The PDK used here is IHP SG13G2 with a modified .lib file: the timing, capacitance and power values were changed, while the .lef, .gds and wire RC files are unchanged. All results below are for the modified .lib, and differ from what the original PDK gives.

**config.mk**
```make
export PLATFORM = ihp-sg13g2
export DESIGN_NAME = dmem_master_flat
export DESIGN_NICKNAME = d
export VERILOG_FILES = /design/src/rtl/dmem_master_if.sv /design/src/rtl/dmem_master.sv /design/src/flat_wrapper.sv
export SDC_FILE = /design/constraint.sdc
export NUM_CORES = 1
export LEC_CHECK = 0
export ABC_AREA = 1
export BUFFER_PORTS_ARGS = -buffer_cell sg13g2_buf_2
export CAP_MARGIN = 20
export CORE_MARGIN = 18
export CORE_UTILIZATION = 32
export CTS_CLUSTER_DIAMETER = 40
export CTS_CLUSTER_SIZE = 8
export DETAILED_ROUTE_END_ITERATION = 10
export GPL_TIMING_DRIVEN = 0
export LIB_FILES = /design/modified/sg13g2_stdcell_typ_1p20V_25C.lib
export SLEW_MARGIN = 25
export SYNTH_ARGS = -nofsm -noshare
export SYNTH_HDL_FRONTEND = slang
export SYNTH_SLANG_ARGS = --single-unit
```
**constraint.sdc**
```tcl
create_clock -name clk -period 3.2 [get_ports clk]
set_input_delay 0.64 -clock clk [delete_from_list [all_inputs] [get_ports clk]]
set_output_delay 0.64 -clock clk [all_outputs]
set_load 0.005 [all_outputs]
```
**src/rtl/dmem_master_if.sv**
```systemverilog
// Bus bundle between the CPU-side load/store port, the data RAM port and dmem_master.
// The master modport is the dmem_master's view; slave is the CPU/RAM side.
interface dmem_master_if;
    // CPU request channel
    logic        req_valid;
    logic        req_ready;
    logic        req_write;
    logic [63:0] req_addr;
    logic [63:0] req_wdata;

    // CPU response channel
    logic        resp_valid;
    logic        resp_ready;
    logic [63:0] resp_rdata;
    logic        resp_err;

    // Data RAM port
    logic [63:0] mem_address;
    logic        mem_read_en;
    logic        mem_write_en;
    logic [63:0] mem_data_in;
    logic [63:0] mem_out;

    modport master (
        input  req_valid, req_write, req_addr, req_wdata,
        output req_ready,
        output resp_valid, resp_rdata, resp_err,
        input  resp_ready,
        output mem_address, mem_read_en, mem_write_en, mem_data_in,
        input  mem_out
    );

    modport slave (
        output req_valid, req_write, req_addr, req_wdata,
        input  req_ready,
        input  resp_valid, resp_rdata, resp_err,
        output resp_ready,
        input  mem_address, mem_read_en, mem_write_en, mem_data_in,
        output mem_out
    );
endinterface

```
**src/rtl/dmem_master.sv**
```systemverilog
// dmem_master: turns single CPU load/store requests into data RAM accesses.
// One transaction in flight at a time; every output comes straight from a flop.
// Next values for all registers are computed together in one combinational
// process so each output is registered alongside the state it belongs to.
module dmem_master #(
    parameter int DEPTH        = 32,
    parameter int READ_LATENCY = 1
) (
    input  logic                clk,
    input  logic                rst_n,
    dmem_master_if.master       bus,
    output logic [15:0]         txn_count
);

    typedef enum logic [1:0] {
        IDLE    = 2'd0,
        RD_WAIT = 2'd1,
        WR      = 2'd2,
        RESP    = 2'd3
    } state_t;

    localparam logic [63:0] DEPTH_W = 64'(DEPTH);
    localparam logic [1:0]  LAST_RD = 2'(READ_LATENCY - 1);

    state_t      state, state_next;
    logic [1:0]  rd_cnt, rd_cnt_next;

    logic        req_ready_q, req_ready_next;
    logic        resp_valid_q, resp_valid_next;
    logic        resp_err_q, resp_err_next;
    logic [63:0] resp_rdata_q, resp_rdata_next;
    logic [63:0] mem_address_q, mem_address_next;
    logic [63:0] mem_data_in_q, mem_data_in_next;
    logic        mem_read_en_q, mem_read_en_next;
    logic        mem_write_en_q, mem_write_en_next;
    logic [15:0] txn_count_q, txn_count_next;

    logic        handshake;

    assign handshake = (state == IDLE) && req_ready_q && bus.req_valid;

    // State and output registers; reset drops enables and any pending response at once
    always_ff @(posedge clk or negedge rst_n) begin
        if (!rst_n) begin
            state          <= IDLE;
            rd_cnt         <= 2'd0;
            req_ready_q    <= 1'b0;
            resp_valid_q   <= 1'b0;
            resp_err_q     <= 1'b0;
            resp_rdata_q   <= 64'd0;
            mem_address_q  <= 64'd0;
            mem_data_in_q  <= 64'd0;
            mem_read_en_q  <= 1'b0;
            mem_write_en_q <= 1'b0;
            txn_count_q    <= 16'd0;
        end else begin
            state          <= state_next;
            rd_cnt         <= rd_cnt_next;
            req_ready_q    <= req_ready_next;
            resp_valid_q   <= resp_valid_next;
            resp_err_q     <= resp_err_next;
            resp_rdata_q   <= resp_rdata_next;
            mem_address_q  <= mem_address_next;
            mem_data_in_q  <= mem_data_in_next;
            mem_read_en_q  <= mem_read_en_next;
            mem_write_en_q <= mem_write_en_next;
            txn_count_q    <= txn_count_next;
        end
    end

    // Next state and next register values; enables default low so they only pulse in RD_WAIT/WR
    always_comb begin
        state_next        = state;
        rd_cnt_next       = rd_cnt;
        req_ready_next    = req_ready_q;
        resp_valid_next   = resp_valid_q;
        resp_err_next     = resp_err_q;
        resp_rdata_next   = resp_rdata_q;
        mem_address_next  = mem_address_q;
        mem_data_in_next  = mem_data_in_q;
        mem_read_en_next  = 1'b0;
        mem_write_en_next = 1'b0;
        txn_count_next    = txn_count_q;

        case (state)
            IDLE: begin
                req_ready_next = 1'b1;
                if (handshake) begin
                    req_ready_next = 1'b0;
                    if (bus.req_addr >= DEPTH_W) begin
                        state_next      = RESP;
                        resp_valid_next = 1'b1;
                        resp_err_next   = 1'b1;
                        resp_rdata_next = 64'd0;
                    end else if (bus.req_write) begin
                        state_next        = WR;
                        mem_write_en_next = 1'b1;
                        mem_address_next  = bus.req_addr;
                        mem_data_in_next  = bus.req_wdata;
                    end else begin
                        state_next       = RD_WAIT;
                        mem_read_en_next = 1'b1;
                        mem_address_next = bus.req_addr;
                        rd_cnt_next      = 2'd0;
                    end
                end
            end

            RD_WAIT: begin
                if (rd_cnt == LAST_RD) begin
                    state_next      = RESP;
                    resp_valid_next = 1'b1;
                    resp_err_next   = 1'b0;
                    resp_rdata_next = bus.mem_out;
                end else begin
                    mem_read_en_next = 1'b1;
                    rd_cnt_next      = rd_cnt + 2'd1;
                end
            end

            WR: begin
                state_next      = RESP;
                resp_valid_next = 1'b1;
                resp_err_next   = 1'b0;
                resp_rdata_next = 64'd0;
            end

            RESP: begin
                if (bus.resp_ready) begin
                    state_next      = IDLE;
                    resp_valid_next = 1'b0;
                    resp_err_next   = 1'b0;
                    resp_rdata_next = 64'd0;
                    req_ready_next  = 1'b1;
                    txn_count_next  = txn_count_q + 16'd1;
                end
            end

            default: begin
                state_next = IDLE;
            end
        endcase
    end

    assign bus.req_ready    = req_ready_q;
    assign bus.resp_valid   = resp_valid_q;
    assign bus.resp_err     = resp_err_q;
    assign bus.resp_rdata   = resp_rdata_q;
    assign bus.mem_address  = mem_address_q;
    assign bus.mem_data_in  = mem_data_in_q;
    assign bus.mem_read_en  = mem_read_en_q;
    assign bus.mem_write_en = mem_write_en_q;
    assign txn_count        = txn_count_q;

endmodule

```
**src/flat_wrapper.sv**
```systemverilog
// flat-port wrapper written by rule: the top's interface ports become plain ports
module dmem_master_flat 
#(
    parameter int DEPTH        = 32,
    parameter int READ_LATENCY = 1
)
  (clk, rst_n, txn_count, bus_req_valid, bus_req_write, bus_req_addr, bus_req_wdata, bus_req_ready, bus_resp_valid, bus_resp_rdata, bus_resp_err, bus_resp_ready, bus_mem_address, bus_mem_read_en, bus_mem_write_en, bus_mem_data_in, bus_mem_out);
  dmem_master_if bus_i ();
  input  logic clk;
  input  logic rst_n;
  output logic [15:0] txn_count;
  input wire logic [$bits(bus_i.req_valid)-1:0] bus_req_valid;
  input wire logic [$bits(bus_i.req_write)-1:0] bus_req_write;
  input wire logic [$bits(bus_i.req_addr)-1:0] bus_req_addr;
  input wire logic [$bits(bus_i.req_wdata)-1:0] bus_req_wdata;
  output wire logic [$bits(bus_i.req_ready)-1:0] bus_req_ready;
  output wire logic [$bits(bus_i.resp_valid)-1:0] bus_resp_valid;
  output wire logic [$bits(bus_i.resp_rdata)-1:0] bus_resp_rdata;
  output wire logic [$bits(bus_i.resp_err)-1:0] bus_resp_err;
  input wire logic [$bits(bus_i.resp_ready)-1:0] bus_resp_ready;
  output wire logic [$bits(bus_i.mem_address)-1:0] bus_mem_address;
  output wire logic [$bits(bus_i.mem_read_en)-1:0] bus_mem_read_en;
  output wire logic [$bits(bus_i.mem_write_en)-1:0] bus_mem_write_en;
  output wire logic [$bits(bus_i.mem_data_in)-1:0] bus_mem_data_in;
  input wire logic [$bits(bus_i.mem_out)-1:0] bus_mem_out;
  assign bus_i.req_valid = bus_req_valid;
  assign bus_i.req_write = bus_req_write;
  assign bus_i.req_addr = bus_req_addr;
  assign bus_i.req_wdata = bus_req_wdata;
  assign bus_req_ready = bus_i.req_ready;
  assign bus_resp_valid = bus_i.resp_valid;
  assign bus_resp_rdata = bus_i.resp_rdata;
  assign bus_resp_err = bus_i.resp_err;
  assign bus_i.resp_ready = bus_resp_ready;
  assign bus_mem_address = bus_i.mem_address;
  assign bus_mem_read_en = bus_i.mem_read_en;
  assign bus_mem_write_en = bus_i.mem_write_en;
  assign bus_mem_data_in = bus_i.mem_data_in;
  assign bus_i.mem_out = bus_mem_out;
  dmem_master #(.DEPTH(DEPTH), .READ_LATENCY(READ_LATENCY)) u_core (.clk(clk), .rst_n(rst_n), .bus(bus_i), .txn_count(txn_count));
endmodule
```
**ihp-sg13g2_excerpts/config.mk**
```make
# Excerpt of ihp-sg13g2/config.mk
# The design's config.mk overrides what is set with ?=.
export DONT_USE_CELLS += \
sg13g2_lgcp_1 \
sg13g2_sighold \
sg13g2_slgcp_1 \
sg13g2_dfrbp_2
export CORE_MARGIN ?= 17.5
export PLACE_DENSITY ?= 0.65
export MIN_ROUTING_LAYER    ?= Metal2
export MAX_ROUTING_LAYER    ?= Metal5
```
**ihp-sg13g2_excerpts/tech.lef**
```lef
# Excerpt of ihp-sg13g2/lef/sg13g2_tech.lef
LAYER Metal1
  TYPE ROUTING ;
  DIRECTION HORIZONTAL ;
  PITCH 0.42 ;
  WIDTH 0.16 ;
END Metal1
LAYER Metal2
  TYPE ROUTING ;
  DIRECTION VERTICAL ;
  PITCH 0.48 ;
  WIDTH 0.20 ;
END Metal2
LAYER Metal3
  TYPE ROUTING ;
  DIRECTION HORIZONTAL ;
  PITCH 0.42 ;
  WIDTH 0.20 ;
END Metal3
LAYER Metal4
  TYPE ROUTING ;
  DIRECTION VERTICAL ;
  PITCH 0.48 ;
  WIDTH 0.20 ;
END Metal4
LAYER Metal5
  TYPE ROUTING ;
  DIRECTION HORIZONTAL ;
  PITCH 0.42 ;
  WIDTH 0.20 ;
END Metal5
# Excerpt of ihp-sg13g2/lef/sg13g2_stdcell.lef
SITE CoreSite
  CLASS CORE ;
  SIZE 0.48 BY 3.78 ;
END CoreSite
```
**ihp-sg13g2_excerpts/setRC.tcl**
```tcl
# Excerpt of ihp-sg13g2/setRC.tcl
# Resistance in kohm and capacitance in pF, per um of wire. Final timing uses extracted values instead.
set_layer_rc -layer Metal2 -resistance 2.53519E-03 -capacitance 1.69121E-04
set_layer_rc -layer Metal3 -resistance 1.54329E-03 -capacitance 1.82832E-04
set_layer_rc -layer Metal4 -resistance 6.31424E-04 -capacitance 1.66454E-04
set_layer_rc -layer Metal5 -resistance 6.84051E-04 -capacitance 8.57431E-05
set_wire_rc -signal -resistance 2.07259E-03 -capacitance 1.73072E-04
set_wire_rc -clock -resistance 2.48603E-03 -capacitance 1.44812E-04
```
**ihp-sg13g2_excerpts/modified/cells.lib**
```liberty
/* modified .lib: these are not the original PDK's values */
/* Excerpt of the modified library that the flow read. It holds, for a selection of cell families,
   the type with the most instances after synthesis of run 1. It also covers part of the worst setup
   path after layout of run 1. Some of that path's arcs have their delay table, with only the index
   points near the path's slews and loads. Further tables are examples, with their first few index
   points only. Other cells, attributes and tables are omitted. */
/* /design/modified/sg13g2_stdcell_typ_1p20V_25C.lib (modified) */
library (sg13g2_stdcell_typ_1p20V_25C) {
  delay_model : table_lookup;
  capacitive_load_unit (1,pf);
  leakage_power_unit : "1pW";
  time_unit : "1ns";
  voltage_unit : "1V";
  nom_voltage : 1.2;
  power_lut_template (POWER_7x7ds1) {
    variable_1 : input_transition_time;
    variable_2 : total_output_net_capacitance;
  }
  lu_table_template (TIMING_DELAY_7x7ds1) {
    variable_1 : input_net_transition;
    variable_2 : total_output_net_capacitance;
  }
  power_lut_template (passive_POWER_7x1ds1) {
    variable_1 : input_transition_time;
  }
  cell (sg13g2_a21oi_1) {
    area : 9.072;
    cell_leakage_power : 186.598;
    pin (Y) {
      direction : "output";
      function : "!((A1*A2)+B1)";
      timing () {
        related_pin : "A1";
        timing_sense : negative_unate;
        timing_type : combinational;
        cell_rise (TIMING_DELAY_7x7ds1) {
          index_1 ("0.0186, 0.0966");
          index_2 ("0.001, 0.0234");
          values ( \
            "0.0539467, 0.205508", \
            "0.083545, 0.242836" \
          );
        }
      }
    }
    pin (A1) {
      direction : "input";
      capacitance : 0.00229058;
      rise_capacitance : 0.0022693;
      fall_capacitance : 0.00231186;
    }
    pin (A2) {
      direction : "input";
      capacitance : 0.00231761;
      rise_capacitance : 0.00235282;
      fall_capacitance : 0.0022824;
    }
    pin (B1) {
      direction : "input";
      capacitance : 0.0021875;
      rise_capacitance : 0.00224109;
      fall_capacitance : 0.00213392;
    }
  }
  cell (sg13g2_and2_1) {
    area : 9.072;
    cell_leakage_power : 151.371;
    pin (X) {
      direction : "output";
      function : "(A*B)";
      timing () {
        related_pin : "A";
        timing_sense : positive_unate;
        timing_type : combinational;
        cell_rise (TIMING_DELAY_7x7ds1) {
          index_1 ("0.0186, 0.0966, 0.174");
          index_2 ("0.001, 0.0234, 0.039");
          values ( \
            "0.0503861, 0.102662, 0.135877", \
            "0.0748503, 0.127866, 0.161023", \
            "0.0909044, 0.144548, 0.177876" \
          );
        }
      }
    }
    pin (A) {
      direction : "input";
      capacitance : 0.00205947;
      rise_capacitance : 0.00206094;
      fall_capacitance : 0.002058;
    }
    pin (B) {
      direction : "input";
      capacitance : 0.00205426;
      rise_capacitance : 0.0020975;
      fall_capacitance : 0.00201102;
    }
  }
  cell (sg13g2_buf_1) {
    area : 7.2576;
    cell_leakage_power : 167.682;
    pin (X) {
      direction : "output";
      function : "A";
      timing () {
        related_pin : "A";
        timing_sense : positive_unate;
        timing_type : combinational;
        cell_rise (TIMING_DELAY_7x7ds1) {
          index_1 ("0.0186, 0.0966");
          index_2 ("0.0234, 0.039, 0.0648");
          values ( \
            "0.125693, 0.173191, 0.251593", \
            "0.162659, 0.210234, 0.288512" \
          );
        }
      }
    }
    pin (A) {
      direction : "input";
      capacitance : 0.00219549;
      rise_capacitance : 0.00222395;
      fall_capacitance : 0.00216703;
    }
  }
  cell (sg13g2_dfrbpq_1) {
    area : 48.9888;
    cell_leakage_power : 658.566;
    pin (Q) {
      direction : "output";
      function : "IQ";
      timing () {
        related_pin : "CLK";
        timing_sense : non_unate;
        timing_type : rising_edge;
        cell_rise (TIMING_DELAY_7x7ds1) {
          index_1 ("0.0186, 0.0966, 0.174");
          index_2 ("0.001, 0.0234, 0.039");
          values ( \
            "0.107855, 0.152874, 0.182762", \
            "0.133779, 0.179194, 0.209162", \
            "0.151491, 0.196822, 0.226783" \
          );
        }
      }
    }
    pin (CLK) {
      direction : "input";
      capacitance : 0.00238192;
      rise_capacitance : 0.00255364;
      fall_capacitance : 0.00218159;
      internal_power () {
        rise_power (passive_POWER_7x1ds1) {
          index_1 ("0.0186, 0.0966");
          values ( \
            "0.0118201, 0.0114067" \
          );
        }
      }
    }
    pin (D) {
      direction : "input";
      capacitance : 0.00122087;
      rise_capacitance : 0.0012122;
      fall_capacitance : 0.00122956;
    }
    pin (RESET_B) {
      direction : "input";
      capacitance : 0.00437453;
      rise_capacitance : 0.00438307;
      fall_capacitance : 0.00436741;
    }
    ff (IQ,IQN) {
      clear : "RESET_B'";
      clocked_on : "CLK";
      next_state : "D";
    }
  }
  cell (sg13g2_inv_1) {
    area : 5.4432;
    cell_leakage_power : 59.223;
    pin (Y) {
      direction : "output";
      function : "!(A)";
      timing () {
        related_pin : "A";
        timing_sense : negative_unate;
        timing_type : combinational;
        cell_rise (TIMING_DELAY_7x7ds1) {
          index_1 ("0.0186, 0.0966, 0.174");
          index_2 ("0.001, 0.0234");
          values ( \
            "0.0203591, 0.0840479", \
            "0.0394351, 0.126105", \
            "0.0489647, 0.15942" \
          );
        }
      }
    }
    pin (A) {
      direction : "input";
      capacitance : 0.00212191;
      rise_capacitance : 0.00216021;
      fall_capacitance : 0.00208363;
    }
  }
  cell (sg13g2_nand2_1) {
    area : 7.2576;
    cell_leakage_power : 109.682;
    pin (Y) {
      direction : "output";
      function : "!(A*B)";
      timing () {
        related_pin : "B";
        timing_sense : negative_unate;
        timing_type : combinational;
        cell_rise (TIMING_DELAY_7x7ds1) {
          index_1 ("0.0186, 0.0966");
          index_2 ("0.001, 0.0234, 0.039");
          values ( \
            "0.0233016, 0.0794086, 0.117512", \
            "0.0459682, 0.117456, 0.156651" \
          );
        }
      }
      internal_power () {
        related_pin : "B";
        rise_power (POWER_7x7ds1) {
          index_1 ("0.0186, 0.0966, 0.174");
          index_2 ("0.001, 0.0234");
          values ( \
            "0.00201406, 0.00216639", \
            "0.00185655, 0.00202584", \
            "0.00197667, 0.00196217" \
          );
        }
      }
    }
    pin (A) {
      direction : "input";
      capacitance : 0.00230874;
      rise_capacitance : 0.00234211;
      fall_capacitance : 0.00227538;
    }
    pin (B) {
      direction : "input";
      capacitance : 0.0023825;
      rise_capacitance : 0.00247682;
      fall_capacitance : 0.00228816;
    }
  }
  cell (sg13g2_nand4_1) {
    area : 10.8864;
    pin (Y) {
      direction : "output";
      function : "!(A*B*C*D)";
      timing () {
        related_pin : "C";
        timing_sense : negative_unate;
        timing_type : combinational;
        cell_fall (TIMING_DELAY_7x7ds1) {
          index_1 ("0.0186, 0.0966, 0.174, 0.3294");
          index_2 ("0.001, 0.0234");
          values ( \
            "0.0696869, 0.22626", \
            "0.0922592, 0.25265", \
            "0.108031, 0.27559", \
            "0.131329, 0.316792" \
          );
        }
      }
    }
    pin (A) {
      direction : "input";
      capacitance : 0.00229682;
      rise_capacitance : 0.00232198;
      fall_capacitance : 0.00227166;
    }
    pin (B) {
      direction : "input";
      capacitance : 0.00240827;
      rise_capacitance : 0.00248558;
      fall_capacitance : 0.00233095;
    }
    pin (C) {
      direction : "input";
      capacitance : 0.00242326;
      rise_capacitance : 0.00251074;
      fall_capacitance : 0.00233578;
    }
    pin (D) {
      direction : "input";
      capacitance : 0.00239947;
      rise_capacitance : 0.00249702;
      fall_capacitance : 0.00230194;
    }
  }
  cell (sg13g2_nor2_1) {
    area : 7.2576;
    pin (Y) {
      direction : "output";
      function : "!(A+B)";
      timing () {
        related_pin : "B";
        timing_sense : negative_unate;
        timing_type : combinational;
        cell_rise (TIMING_DELAY_7x7ds1) {
          index_1 ("0.0186, 0.0966, 0.174");
          index_2 ("0.001, 0.0234, 0.039");
          values ( \
            "0.0333171, 0.157811, 0.242498", \
            "0.0548192, 0.190997, 0.275778", \
            "0.0664337, 0.222262, 0.308253" \
          );
        }
      }
    }
    pin (A) {
      direction : "input";
      capacitance : 0.0022197;
      rise_capacitance : 0.00219889;
      fall_capacitance : 0.0022405;
    }
    pin (B) {
      direction : "input";
      capacitance : 0.00213091;
      rise_capacitance : 0.00218472;
      fall_capacitance : 0.0020771;
    }
  }
  cell (sg13g2_nor2b_1) {
    area : 9.072;
    cell_leakage_power : 156.31;
    pin (Y) {
      direction : "output";
      function : "!(A+!B_N)";
      internal_power () {
        related_pin : "B_N";
        rise_power (POWER_7x7ds1) {
          index_1 ("0.0186, 0.0966, 0.174");
          index_2 ("0.001, 0.0234");
          values ( \
            "0.00619949, 0.00643714", \
            "0.00605793, 0.00636213", \
            "0.00601055, 0.00628995" \
          );
        }
      }
    }
    pin (A) {
      direction : "input";
      capacitance : 0.00213414;
      rise_capacitance : 0.00218809;
      fall_capacitance : 0.00208019;
    }
    pin (B_N) {
      direction : "input";
      capacitance : 0.00165413;
      rise_capacitance : 0.00167617;
      fall_capacitance : 0.00163209;
    }
  }
  cell (sg13g2_o21ai_1) {
    area : 9.072;
    cell_leakage_power : 153.234;
    pin (Y) {
      direction : "output";
      function : "!((A1+A2)*B1)";
      timing () {
        related_pin : "A1";
        timing_sense : negative_unate;
        timing_type : combinational;
        cell_rise (TIMING_DELAY_7x7ds1) {
          index_1 ("0.0186, 0.0966, 0.174");
          index_2 ("0.001, 0.0234");
          values ( \
            "0.0882308, 0.295188", \
            "0.12586, 0.337962", \
            "0.150327, 0.37457" \
          );
        }
      }
    }
    pin (A1) {
      direction : "input";
      capacitance : 0.00320297;
      rise_capacitance : 0.00329097;
      fall_capacitance : 0.00311497;
    }
    pin (A2) {
      direction : "input";
      capacitance : 0.00317357;
      rise_capacitance : 0.00335116;
      fall_capacitance : 0.00299598;
    }
    pin (B1) {
      direction : "input";
      capacitance : 0.00304915;
      rise_capacitance : 0.00313464;
      fall_capacitance : 0.00296366;
    }
  }
  cell (sg13g2_xnor2_1) {
    area : 14.5152;
    cell_leakage_power : 241.511;
    pin (Y) {
      direction : "output";
      function : "!(A^B)";
      timing () {
        related_pin : "A";
        timing_sense : non_unate;
        timing_type : combinational;
        cell_rise (TIMING_DELAY_7x7ds1) {
          index_1 ("0.0186, 0.0966, 0.174");
          index_2 ("0.001, 0.0234");
          values ( \
            "0.042429, 0.145404", \
            "0.0639115, 0.170495", \
            "0.0772568, 0.192166" \
          );
        }
      }
    }
    pin (A) {
      direction : "input";
      capacitance : 0.00410391;
      rise_capacitance : 0.00412814;
      fall_capacitance : 0.00407968;
    }
    pin (B) {
      direction : "input";
      capacitance : 0.00371447;
      rise_capacitance : 0.00373002;
      fall_capacitance : 0.00369892;
    }
  }
}
```
Results with the modified .lib:
Use of the excerpt's cells after synthesis of run 1
Cells by type: nand2_1 (number 276, area of all instances 2003.1 um^2); dfrbpq_1 (number 217, area of all instances 10630.6 um^2); nor2b_1 (number 64, area of all instances 580.6 um^2); inv_1 (number 27, area of all instances 147.0 um^2); nor2_1 (number 26, area of all instances 188.7 um^2); buf_1 (number 21, area of all instances 152.4 um^2); a21oi_1 (number 10, area of all instances 90.7 um^2); xnor2_1 (number 9, area of all instances 130.6 um^2); nand4_1 (number 5, area of all instances 54.4 um^2); and2_1 (number 2, area of all instances 18.1 um^2); o21ai_1 (number 1, area of all instances 9.1 um^2); types not in the excerpt (17) (number 195, area of all instances 1972.2 um^2); all cells (number 853, area of all instances 15977.6 um^2).

Worst setup path after layout of run 1, arc by arc
With extracted wires. A load is pins plus wire; the timer also models wire resistance, so a delay can differ from the table's value at that load.

Kind: input -> register. Arrival at the input port: 0.6400 ns.

Arcs: buf_2 (timing arc A->X, edge in and out fall->fall, wire delay to the input 0.0000 ns, input slew 0.0001 ns, output load 0.0045 pF, cell delay 0.0622 ns, output arrival 0.7022 ns); nor4_1 (timing arc A->Y, edge in and out fall->rise, wire delay to the input 0.0000 ns, input slew 0.0216 ns, output load 0.0043 pF, cell delay 0.1463 ns, output arrival 0.8486 ns); nand4_1 (timing arc C->Y, edge in and out rise->fall, wire delay to the input 0.0000 ns, input slew 0.1228 ns, output load 0.0045 pF, cell delay 0.1229 ns, output arrival 0.9716 ns); nor2_1 (timing arc B->Y, edge in and out fall->rise, wire delay to the input 0.0001 ns, input slew 0.0867 ns, output load 0.0242 pF, cell delay 0.1908 ns, output arrival 1.1624 ns); nand3_1 (timing arc A->Y, edge in and out rise->fall, wire delay to the input 0.0011 ns, input slew 0.1997 ns, output load 0.0121 pF, cell delay 0.1536 ns, output arrival 1.3172 ns); nor2_1 (timing arc B->Y, edge in and out fall->rise, wire delay to the input 0.0001 ns, input slew 0.1268 ns, output load 0.0076 pF, cell delay 0.1018 ns, output arrival 1.4191 ns); buf_4 (timing arc A->X, edge in and out rise->rise, wire delay to the input 0.0001 ns, input slew 0.0887 ns, output load 0.0192 pF, cell delay 0.1343 ns, output arrival 1.5535 ns); buf_1 (timing arc A->X, edge in and out rise->rise, wire delay to the input 0.0003 ns, input slew 0.0413 ns, output load 0.0545 pF, cell delay 0.2299 ns, output arrival 1.7837 ns); buf_4 (timing arc A->X, edge in and out rise->rise, wire delay to the input 0.0025 ns, input slew 0.2470 ns, output load 0.0106 pF, cell delay 0.1866 ns, output arrival 1.9728 ns); buf_1 (timing arc A->X, edge in and out rise->rise, wire delay to the input 0.0000 ns, input slew 0.0423 ns, output load 0.0322 pF, cell delay 0.1635 ns, output arrival 2.1363 ns); nand3_1 (timing arc A->Y, edge in and out rise->fall, wire delay to the input 0.0002 ns, input slew 0.1490 ns, output load 0.0060 pF, cell delay 0.1024 ns, output arrival 2.2390 ns); nand2_1 (timing arc B->Y, edge in and out fall->rise, wire delay to the input 0.0001 ns, input slew 0.0801 ns, output load 0.0020 pF, cell delay 0.0442 ns, output arrival 2.2832 ns).

Arrival time: 2.2832 ns. Data required time: 3.4502 ns. Slack: 1.1670 ns.

Results with the modified .lib:
==> results.md, run 1 <==
* Width of the chip at 259.5 um
* H-tree depth at 3
* WP buf/inv at 5
* WP data arrival at 2.28 ns
* Ports at 410
* RSZ-0062 raised after global routing: no
* DP HPWL at 35320 um
* Power Density at 405.2 nW/um2
* Synthesis Warnings at 1
* Register area share after synthesis at 66.53%
* Layout Skew at 0.007008 ns
* Wire length on Metal4 at 494 um
* Clk root buf: buf_8
* Die H at 259.5 um
* Buffers on Ports at 408
* Max-fanout violation count at 0
* Leakage at 2233 nW
* Final worst-path cycle share at 63.53%
* Number of failing hold endpoints at the final stage at 0
* Final count of negative-setup-slack endpoints at 0
* Antenna-violating nets left at 0
* Wire length on Metal3 at 20990 um
* Hold buffer count at cts at 0
* Vias per cell at 5.337
* Final net count at 1603
* N_diodes at 0
* Worst-Margin Slew at 0.2666 ns
* Initial antenna violation count at 0
* Detailed-route DRC error count at 0
* Total CTS buffers at 57
* Crit path cell chain: buf_2, nor4_1, nand4_1, nor2_1, nand3_1, nor2_1, buf_4, buf_1, buf_4, buf_1, nand3_1, nand2_1
* Syn_area_per_cell at 18.73 um2
* Total grt overflow at 0
* Rows at 58
* Pwr Total at 9.492 mW
* Tapcell Cnt at 0
* DR iter-0 viols at 331
* Worst Hold Depth at 1
* Area added between synthesis and finish at 46.62%
* First-pass GRT wire length at 63450 um
* WS Path Type: input port to register
* Mapped Nets at 1050
* Fillers at 2785
* Post-route insts no fill at 1441
* Clock tree from TritonCTS: done
* Final Max Tran Viols at 0
* Crit. path cell count at 12
* Core ar. at 48930 um2
* Crit path launch type: input port
* Routed via count at 7691
* GRT Total Usage at 8.214%
* Clock Latency Late Sink at 0.34 ns
* # Max-Cap Violations at 0
* Vias in the first global route at 8285
* Clock Tree Buf Depth at 3
* Router iterations before antenna repair at 4
* Routed Metal2 length at 21940 um
* R2R depth at 14
* CTS sink count at 217
* Status: finished clean
* Wirelength, routed at 43420 um
* Max frequency at 491.9 MHz
* Fraction of layout cells with a size suffix above 1 at 37.40%
* CP max stage cell: buf_1
* Post-Syn Instances at 853
* Worst slew margin at 89.37%
* Cts repair resizes at 0
* VDD IR max at 0.01136 V
* Crit path largest cell delay at 0.23 ns
* Clk slew on worst S/H paths at 0.03 ns
* Wire per inst at 30.13 um
* Postcts setup bufs at 0
* CP required at 3.45 ns
* Pin count of the biggest net entering global routing at 9
* Setup_tns at 0 ns
* FF+latch count, synth at 217
* Gpl congestion at 0.6089
* Worst setup EP type: register
* Die ar. at 67310 um2
* Unique cell type count in the Yosys netlist at 28
* Family with the most delay on the worst path: simple AND/OR/NAND/NOR gates
* Min cycle time layout at 2.033 ns
* Max Fanout on Critical Path at 8
* Hold Crit Class: register to register
* Starting Density at 32.65%
* # placed instances at 1347
* Post-synthesis cell area at 15980 um2
==> synthesized netlist by cell type (all sizes together) <==
| cell type | count | share of area [%] |
|---|---|---|
| and3 | 1 | 0.079 |
| buf | 52 | 3.6 |
| nand2 | 277 | 13 |
| nor2b | 64 | 3.6 |
| nand3 | 133 | 7.6 |
| nand3b | 1 | 0.079 |
| xnor2 | 9 | 0.82 |
| and2 | 2 | 0.11 |
| nor3 | 5 | 0.33 |
| dfrbpq | 217 | 67 |
| nand2b | 5 | 0.32 |
| nor2 | 28 | 1.3 |
| nor4 | 10 | 0.68 |
| a21oi | 10 | 0.57 |
| xor2 | 3 | 0.27 |
| nand4 | 5 | 0.34 |
| a221oi | 1 | 0.091 |
| a22oi | 1 | 0.068 |
| o21ai | 1 | 0.057 |
| inv | 28 | 0.97 |
==> registers in the layout, indices dropped and copies added (netlist names) <==
name	count
u_core.bus.mem_address	64
u_core.bus.mem_data_in	64
u_core.bus.mem_read_en	1
u_core.bus.mem_write_en	1
u_core.bus.req_ready	1
u_core.bus.resp_err	1
u_core.bus.resp_rdata	64
u_core.bus.resp_valid	1
u_core.rd_cnt	2
u_core.state	2
u_core.txn_count	16
==> routing by layer <==
| metal | part of all wire, % | up-vias | GRT usage (%) |
|---|---|---|---|
| Metal3 | 48 | 76 | 14.36 |
| Metal4 | 1.1 | 0 | 0 |
| Metal2 | 51 | 3526 | 18.93 |
| Metal1 | - | 4089 | - |
| Metal5 | 0 | - | 0 |
==> cell families after synthesis <==
kind of cell	share of synthesized area (%)
and+or+nand+nor	27.05
DFF	66.53
buffers and inverters	4.542
AOI/OAI and AO/OA	0.7833
xor gates and xnor gates	1.090
==> where the power goes <==
group	internal (mW)	switching, mW
Clock	2.54	1.04
Sequential	4.55	0.130
Combinational	0.542	0.686
Total	7.64	1.85
==> area by class of cell <==
| cell class | count | area, um2 | share of cell area [%] |
|---|---|---|---|
| flip-flops and latches | 217 | 10630 | 45.38 |
| multi-input cells | 556 | 4621 | 19.73 |
| repair buffers | 494 | 4326 | 18.46 |
| clock buffers | 81 | 3021 | 12.90 |
| plain buffers | 52 | 571.5 | 2.440 |
| inverters | 28 | 154.2 | 0.6584 |
| clock inverters | 13 | 101.6 | 0.4337 |
==> worst reg2reg max path: cells and delay by family, from the launching register on <==
kind / cells / stage delay [ns]
compound gates: 2 / 0.24
buf+inv: 8 / 0.89
flops: 1 / 0.13
simple gates: 4 / 0.26
==> worst paths after layout <==
path,to,slack (ns),from
setup reg to reg,u_core.bus.resp_rdata[25],1.61,u_core.state[0]
setup / recovery,u_core.bus.mem_data_in[54],1.17,bus_req_addr[52]
max in group asynchronous,u_core.bus.resp_rdata[35],1.69,rst_n
min in group asynchronous,u_core.bus.req_ready,0.67,rst_n
hold / removal,u_core.txn_count[15],0.19,u_core.txn_count[15]
hold reg to reg,u_core.txn_count[15],0.19,u_core.txn_count[15]
==> cell usage in the layout (no fill, tap or decap) <==
master,synthesis,final
xor2_1,3,3
nor2_2,2,2
nand2_1,276,276
a21oi_1,10,10
nand2b_2,1,1
nor4_1,10,10
buf_2,9,423
dfrbpq_1,217,217
inv_1,27,27
and2_1,2,2
nand3b_1,1,1
a22oi_1,1,1
and3_1,1,1
nor3_2,1,1
inv_2,1,12
buf_1,21,107
nand4_1,5,5
inv_4,0,2
nand2b_1,4,4
nor2b_1,64,64
o21ai_1,1,1
nor2_1,26,26
xnor2_1,9,9
a221oi_1,1,1
nor3_1,4,4
buf_4,20,20
nand2_2,1,1
buf_16,0,55
nand3_1,133,133
buf_8,2,22
==> stage by stage <==
stage	util [%]	setup slack (ns)	hold slack [ns]	area [um2]
after CTS	47.87	1.151	0.1876	23430
after global placement	40.22	-0.1853	0.1850	19680
final	47.87	1.167	0.1860	23430
after detailed placement	41.49	0.7801	0.1866	20300
after floorplan	-	1.657	0.1807	15980
after global routing	47.87	0.9890	0.2001	23430
No activity file was read; power rests on OpenSTA's default activity.
==> run 2: changes to the inputs <==
==> constraint.sdc (replaced) <==
create_clock -name clk -period 1.7 [get_ports clk]
set_input_delay 0.34 -clock clk [delete_from_list [all_inputs] [get_ports clk]]
set_output_delay 0.34 -clock clk [all_outputs]
set_load 0.005 [all_outputs]
Results with the modified .lib:
==> results.md, run 2 (synthesized netlist as in run 1, its figures left out) <==
* Pin count of the biggest net entering global routing at 9 (unchanged)
* Final net count at 1603 (unchanged)
* Gpl congestion at 0.6089 (unchanged)
* Wirelength, routed at 43440 um (was 43420 um)
* Status: finished clean (unchanged)
* Worst hold margin at 0.1449 ns (was 0.1860 ns)
* Worst slew margin at 89.37% (about the same)
* Wire per inst at 30.14 um (was 30.13 um)
* DR iter-0 viols at 322 (was 331)
* Reg2Reg Setup Slack at 0.21 ns (was 1.61 ns)
* Layout Skew at 0.008225 ns (was 0.007008 ns)
* N_diodes at 0 (unchanged)
* Clock Latency Late Sink at 0.34 ns (about the same)
* Worst-Margin Slew at 0.2665 ns (was 0.2666 ns)
* Antenna-violating nets left at 0 (unchanged)
* Postcts setup bufs at 0 (unchanged)
* Rows at 58 (unchanged)
* Total grt overflow at 0 (unchanged)
* Final count of negative-setup-slack endpoints at 0 (unchanged)
* Worst setup margin at 0.1239 ns (was 1.167 ns)
* Dpl cell area at 20300 um2 (unchanged)
* Detailed-route DRC error count at 0 (unchanged)
* Number of failing hold endpoints at the final stage at 0 (unchanged)
* CP required at 1.96 ns (was 3.45 ns)
* Final worst-path cycle share at 92.71%
* Total CTS buffers at 57 (unchanged)
* Initial antenna violation count at 0 (unchanged)
* Finished Core Util at 47.91% (was 47.87%)
* Hold Crit Class: input port to register (was register to register)
* Max Fanout on Critical Path at 8 (unchanged)
* Final Max Tran Viols at 0 (unchanged)
* Die ar. at 67310 um2 (unchanged)
* Fraction of layout cells with a size suffix above 1 at 37.89% (was 37.40%)
* Most common cell after layout, fill and taps aside: buf_2 (unchanged)
* Design area at 23440 um2 (was 23430 um2)
* WP data arrival at 1.83 ns (was 2.28 ns)
* Router iterations before antenna repair at 4 (unchanged)
* Clock Tree Buf Depth at 3 (unchanged)
* Max-fanout violation count at 0 (unchanged)
* DP HPWL at 35320 um (unchanged)
* Ports at 410 (unchanged)
* Buffers on Ports at 408 (unchanged)
* Leakage at 2231 nW (was 2233 nW)
* Area added between synthesis and finish at 46.72% (was 46.62%)
* VDD IR max at 0.02136 V (was 0.01136 V)
* # Max-Cap Violations at 0 (unchanged)
* Vias in the first global route at 8279 (was 8285)
* CTS sink count at 217 (unchanged)
* Min cycle time layout at 1.576 ns
* H-tree depth at 3 (unchanged)
* Commonest non-fill, non-tap cells in the layout: buf_2, nand2_1, dfrbpq_1 (unchanged)
* Fillers at 2789 (was 2785)
* Clock tree from TritonCTS: done (unchanged)
* Routed via count at 7697 (was 7691)
* Hold buffer count at cts at 0 (unchanged)
* Starting Density at 32.65% (unchanged)
* Placement Setup Slack at -0.4199 ns (was 0.7801 ns)
* Power Density at 762.7 nW/um2 (was 405.2 nW/um2)
* Worst setup EP type: register (unchanged)
* Core ar. at 48930 um2 (unchanged)
* Crit path launch type: input port (unchanged)
* Clk root buf: buf_8 (unchanged)
* Tapcell Cnt at 0 (unchanged)
* GRT Total Usage at 8.212% (was 8.214%)
* First-pass GRT wire length at 63430 um (was 63450 um)
* Max frequency at 634.5 MHz
* Width of the chip at 259.5 um (unchanged)
* WS Path Type: input port to register (unchanged)
* Vias per cell at 5.341 (was 5.337)
* Clk slew on worst S/H paths at 0.02 ns (was 0.03 ns)
* Setup_tns at 0 ns (unchanged)
* RSZ-0062 raised after global routing: no (unchanged)
* Die H at 259.5 um (unchanged)
-- run 2: cell types whose count changed in the layout (fill, tap and decap cells not counted) --
cell and delta:
buf_1 -5, buf_2 +5, nor2_1 -2, nor2_2 +2
-- run 2: per-layer routing --
metal | track usage, % | vias up | wire length (um)
Metal2 | 18.93 | 3543 | 21980
Metal4 | 0 | 0 | 440
Metal3 | 14.35 | 67 | 21010
Metal5 | 0 | - | 0
Metal1 | - | 4087 | -
-- run 2: final cells by class --
class	instances	area, um2	share of cell area (%)
clock buffer	81	3021	12.89
multi-input combinational	556	4629	19.74
sequential	217	10630	45.35
timing repair buffer	494	4335	18.49
inverter	28	154.2	0.6579
buffer	52	571.5	2.438
clock inverter	13	101.6	0.4334
-- run 2: final timing paths --
path	endpoint	from	cells past startpoint
setup / recovery	u_core.bus.resp_rdata[26]	bus_req_addr[58]	14
hold / removal	u_core.bus.resp_rdata[37]	bus_mem_out[37]	3
setup reg to reg	u_core.bus.resp_rdata[25]	u_core.state[0]	14
hold reg to reg	u_core.txn_count[15]	u_core.txn_count[15]	1
max in group asynchronous	u_core.bus.resp_rdata[35]	rst_n	5
min in group asynchronous	u_core.bus.req_ready	rst_n	2
-- run 2: worst max-delay path, cell delays in order --
cell and delay, ns:
buf_2 0.06, nor2_1 0.07, nand4_1 0.10, nand3b_1 0.18, nor2_2 0.10, nand3_1 0.13, nand2_1 0.06, buf_2 0.13
buf_8 0.10, buf_2 0.15, buf_4 0.15, buf_1 0.16, nand2_1 0.08, nand2_1 0.04
-- run 2: timing repair --
item                       CTS  global route
setup endpoints to repair   74            92
pin swaps                    0             1
cloned                       0             0
resized for setup            1             6
-- run 2: per-stage QoR --
step | total power, mW | cells
after global routing | 18.52 | 1441
after CTS | 17.98 | 1441
after global placement | 11.05 | 1261
after detailed placement | 11.21 | 1347
final | 17.88 | 1441
after floorplan | 9.864 | 853
-- run 2: power breakdown --
| group | switching (mW) | total [mW] | internal [mW] |
|---|---|---|---|
| Combinational | 1.29 | 2.32 | 1.03 |
| Clock | 1.96 | 6.74 | 4.78 |
| Sequential | 0.245 | 8.82 | 8.57 |
==> run 3: changes to the inputs <==
==> constraint.sdc (replaced) <==
create_clock -name clk -period 1.3 [get_ports clk]
set_input_delay 0.26 -clock clk [delete_from_list [all_inputs] [get_ports clk]]
set_output_delay 0.26 -clock clk [all_outputs]
set_load 0.005 [all_outputs]
Results with the modified .lib:
==> results.md, run 3 (synthesized netlist as in run 1, its figures left out) <==
* Status: finished with violations (was finished clean)
* Failing checks: negative setup slack
* WS Path Type: input port to register (unchanged)
* Width of the chip at 259.5 um (unchanged)
* Clk root buf: buf_8 (unchanged)
* Number of failing hold endpoints at the final stage at 0 (unchanged)
* Routed Metal2 length at 22730 um (was 21980 um)
* Max frequency at 762.9 MHz
* H-tree depth at 3 (unchanged)
* Worst setup EP type: register (unchanged)
* Rows at 58 (unchanged)
* Total grt overflow at 0 (unchanged)
* RSZ-0062 raised after global routing: yes (was no)
* Worst-Margin Slew at 0.2654 ns (was 0.2665 ns)
* Wire per inst at 30.20 um (was 30.14 um)
* Final Max Tran Viols at 0 (unchanged)
* WP data arrival at 1.56 ns (was 1.83 ns)
* Clk slew on worst S/H paths at 0.03 ns (was 0.02 ns)
* Starting Density at 32.65% (unchanged)
* Worst hold margin at 0.06362 ns (was 0.1449 ns)
* Ports at 410 (unchanged)
* Detailed-route DRC error count at 0 (unchanged)
* Power Density at 979.5 nW/um2 (was 762.7 nW/um2)
* Gpl congestion at 0.6089 (unchanged)
* Max Fanout on Critical Path at 8 (unchanged)
* Buffers on Ports at 408 (unchanged)
* Leakage at 2189 nW (was 2231 nW)
* N_diodes at 0 (unchanged)
* VDD IR max at 0.02799 V (was 0.02136 V)
* # Max-Cap Violations at 0 (unchanged)
* Hold buffer count at cts at 0 (unchanged)
* Most common cell after layout, fill and taps aside: buf_2 (unchanged)
* Wirelength, routed at 44220 um (was 43440 um)
* Core ar. at 48930 um2 (unchanged)
* Hold Crit Class: input port to register (unchanged)
* Max-fanout violation count at 0 (unchanged)
* CP max stage cell: nand3b_1 (unchanged)
* Final worst-path cycle share at 100.8%
* Wire length on Metal3 at 21040 um (was 21010 um)
* Die ar. at 67310 um2 (unchanged)
* Clock tree from TritonCTS: done (unchanged)
* First-pass GRT wire length at 63920 um (was 63430 um)
* Pin count of the biggest net entering global routing at 9 (unchanged)
* # placed instances at 1347 (unchanged)
* Pwr Total at 24.35 mW (was 17.88 mW)
* Clock Latency Late Sink at 0.34 ns (about the same)
* Commonest non-fill, non-tap cells in the layout: buf_2, nand2_1, dfrbpq_1 (unchanged)
* Initial antenna violation count at 0 (unchanged)
* Fraction of layout cells with a size suffix above 1 at 41.87% (was 37.89%)
* GRT Total Usage at 8.266% (was 8.212%)
* Wire length on Metal4 at 442 um (was 440 um)
* Antenna-violating nets left at 0 (unchanged)
* Crit path cell chain: buf_2, nor2_2, nand4_1, nand3b_1, nor2_2, buf_1, nand3_1, buf_2, nand2_2, inv_4, buf_8, buf_16, buf_4, buf_8, nand3_1, nand2_1 (was buf_2, nor2_1, nand4_1, nand3b_1, nor2_2, nand3_1, nand2_1, buf_2, buf_8, buf_2, buf_4, buf_1, nand2_1, nand2_1)
* Vias per cell at 5.316 (was 5.341)
* Post-route insts no fill at 1464 (was 1441)
* Fillers at 2689 (was 2789)
* Area added between synthesis and finish at 55.55% (was 46.72%)
* Multi-input logic area at 4794 um2 (was 4629 um2)
* Worst setup margin at -0.01076 ns (was 0.1239 ns)
* Final net count at 1626 (was 1603)
* Dpl cell area at 20300 um2 (unchanged)
* DP HPWL at 35320 um (unchanged)
* Area occupied by registers at 10630 um2 (unchanged)
* Crit path launch type: input port (unchanged)
* Tapcell Cnt at 0 (unchanged)
* Routed via count at 7782 (was 7697)
* Setup_tns at -0.03943 ns (was 0 ns)
* Design area at 24850 um2 (was 23440 um2)
* CP required at 1.55 ns (was 1.96 ns)
* Family with the most delay on the worst path: buffers and inverters (was simple AND/OR/NAND/NOR gates)
* Layout Skew at 0.006447 ns (was 0.008225 ns)
* Crit path largest cell delay at 0.17 ns (was 0.18 ns)
* Vias in the first global route at 8352 (was 8279)
* WP buf/inv at 8 (was 6)
* Die H at 259.5 um (unchanged)
* DR iter-0 viols at 343 (was 322)
* Min cycle time layout at 1.311 ns
* Final count of negative-setup-slack endpoints at 9 (was 0)
* CTS sink count at 217 (unchanged)
* Total CTS buffers at 57 (unchanged)
* Clock Tree Buf Depth at 3 (unchanged)
* Worst slew margin at 89.42% (was 89.37%)
* Router iterations before antenna repair at 4 (unchanged)
[run 3: final cells by class]
| cell class | instances | share of cell area [%] |
|---|---|---|
| Multi-Input combinational cell | 556 | 19.29 |
| Buffer | 49 | 3.431 |
| Inverter | 28 | 0.6351 |
| Clock buffer | 81 | 12.16 |
| Sequential cell | 217 | 42.77 |
| Clock inverter | 13 | 0.4088 |
| Timing Repair Buffer | 520 | 21.31 |
[run 3: path summary, 6_finish.rpt]
kind                                       from  slack, ns                         to  cells past startpoint
setup / recovery               bus_req_addr[37]      -0.01  u_core.bus.resp_rdata[43]                     16
setup reg to reg                u_core.state[0]       0.12  u_core.bus.resp_rdata[44]                     13
hold / removal                   bus_mem_out[6]       0.06   u_core.bus.resp_rdata[6]                      3
max in group asynchronous                 rst_n       0.16  u_core.bus.resp_rdata[35]                      5
hold reg to reg            u_core.txn_count[15]       0.19       u_core.txn_count[15]                      1
min in group asynchronous                 rst_n       0.31       u_core.bus.req_ready                      2
[run 3: per-stage QoR]
step	utilization [%]	worst slack (ns)
after global routing	50.79	-0.08029
after detailed placement	41.49	-0.7399
after CTS	48.41	0.003065
after floorplan	-	0.1369
after global placement	40.22	-1.705
final	50.79	-0.01076
[run 3: power by group]
| group | total (mW) | switching (mW) | internal, mW |
|---|---|---|---|
| Sequential | 11.5 | 0.325 | 11.2 |
| Clock | 8.82 | 2.57 | 6.25 |
| Combinational | 3.99 | 1.87 | 2.12 |
[run 3: routing by layer]
metal	share of wire [%]	global-route usage, %	vias to the layer above
Metal1	-	-	4140
Metal2	51	19.14	3570
Metal3	48	14.38	68
Metal4	1.0	0	4
Metal5	0.023	0	-
[run 3: worst min-delay path: cells and delay by family]
| family | cells | cell delay [ns] |
|---|---|---|
| buf+inv | 1 | 0.06 |
| simple gates | 2 | 0.06 |
[run 3: repair_timing]
action | in CTS | in global routing
setup buffers | 13 | 17
cloned | 0 | 0
pin swaps | 3 | 12
gates resized for setup | 50 | 123
endpoints found under the setup margin | 129 | 116
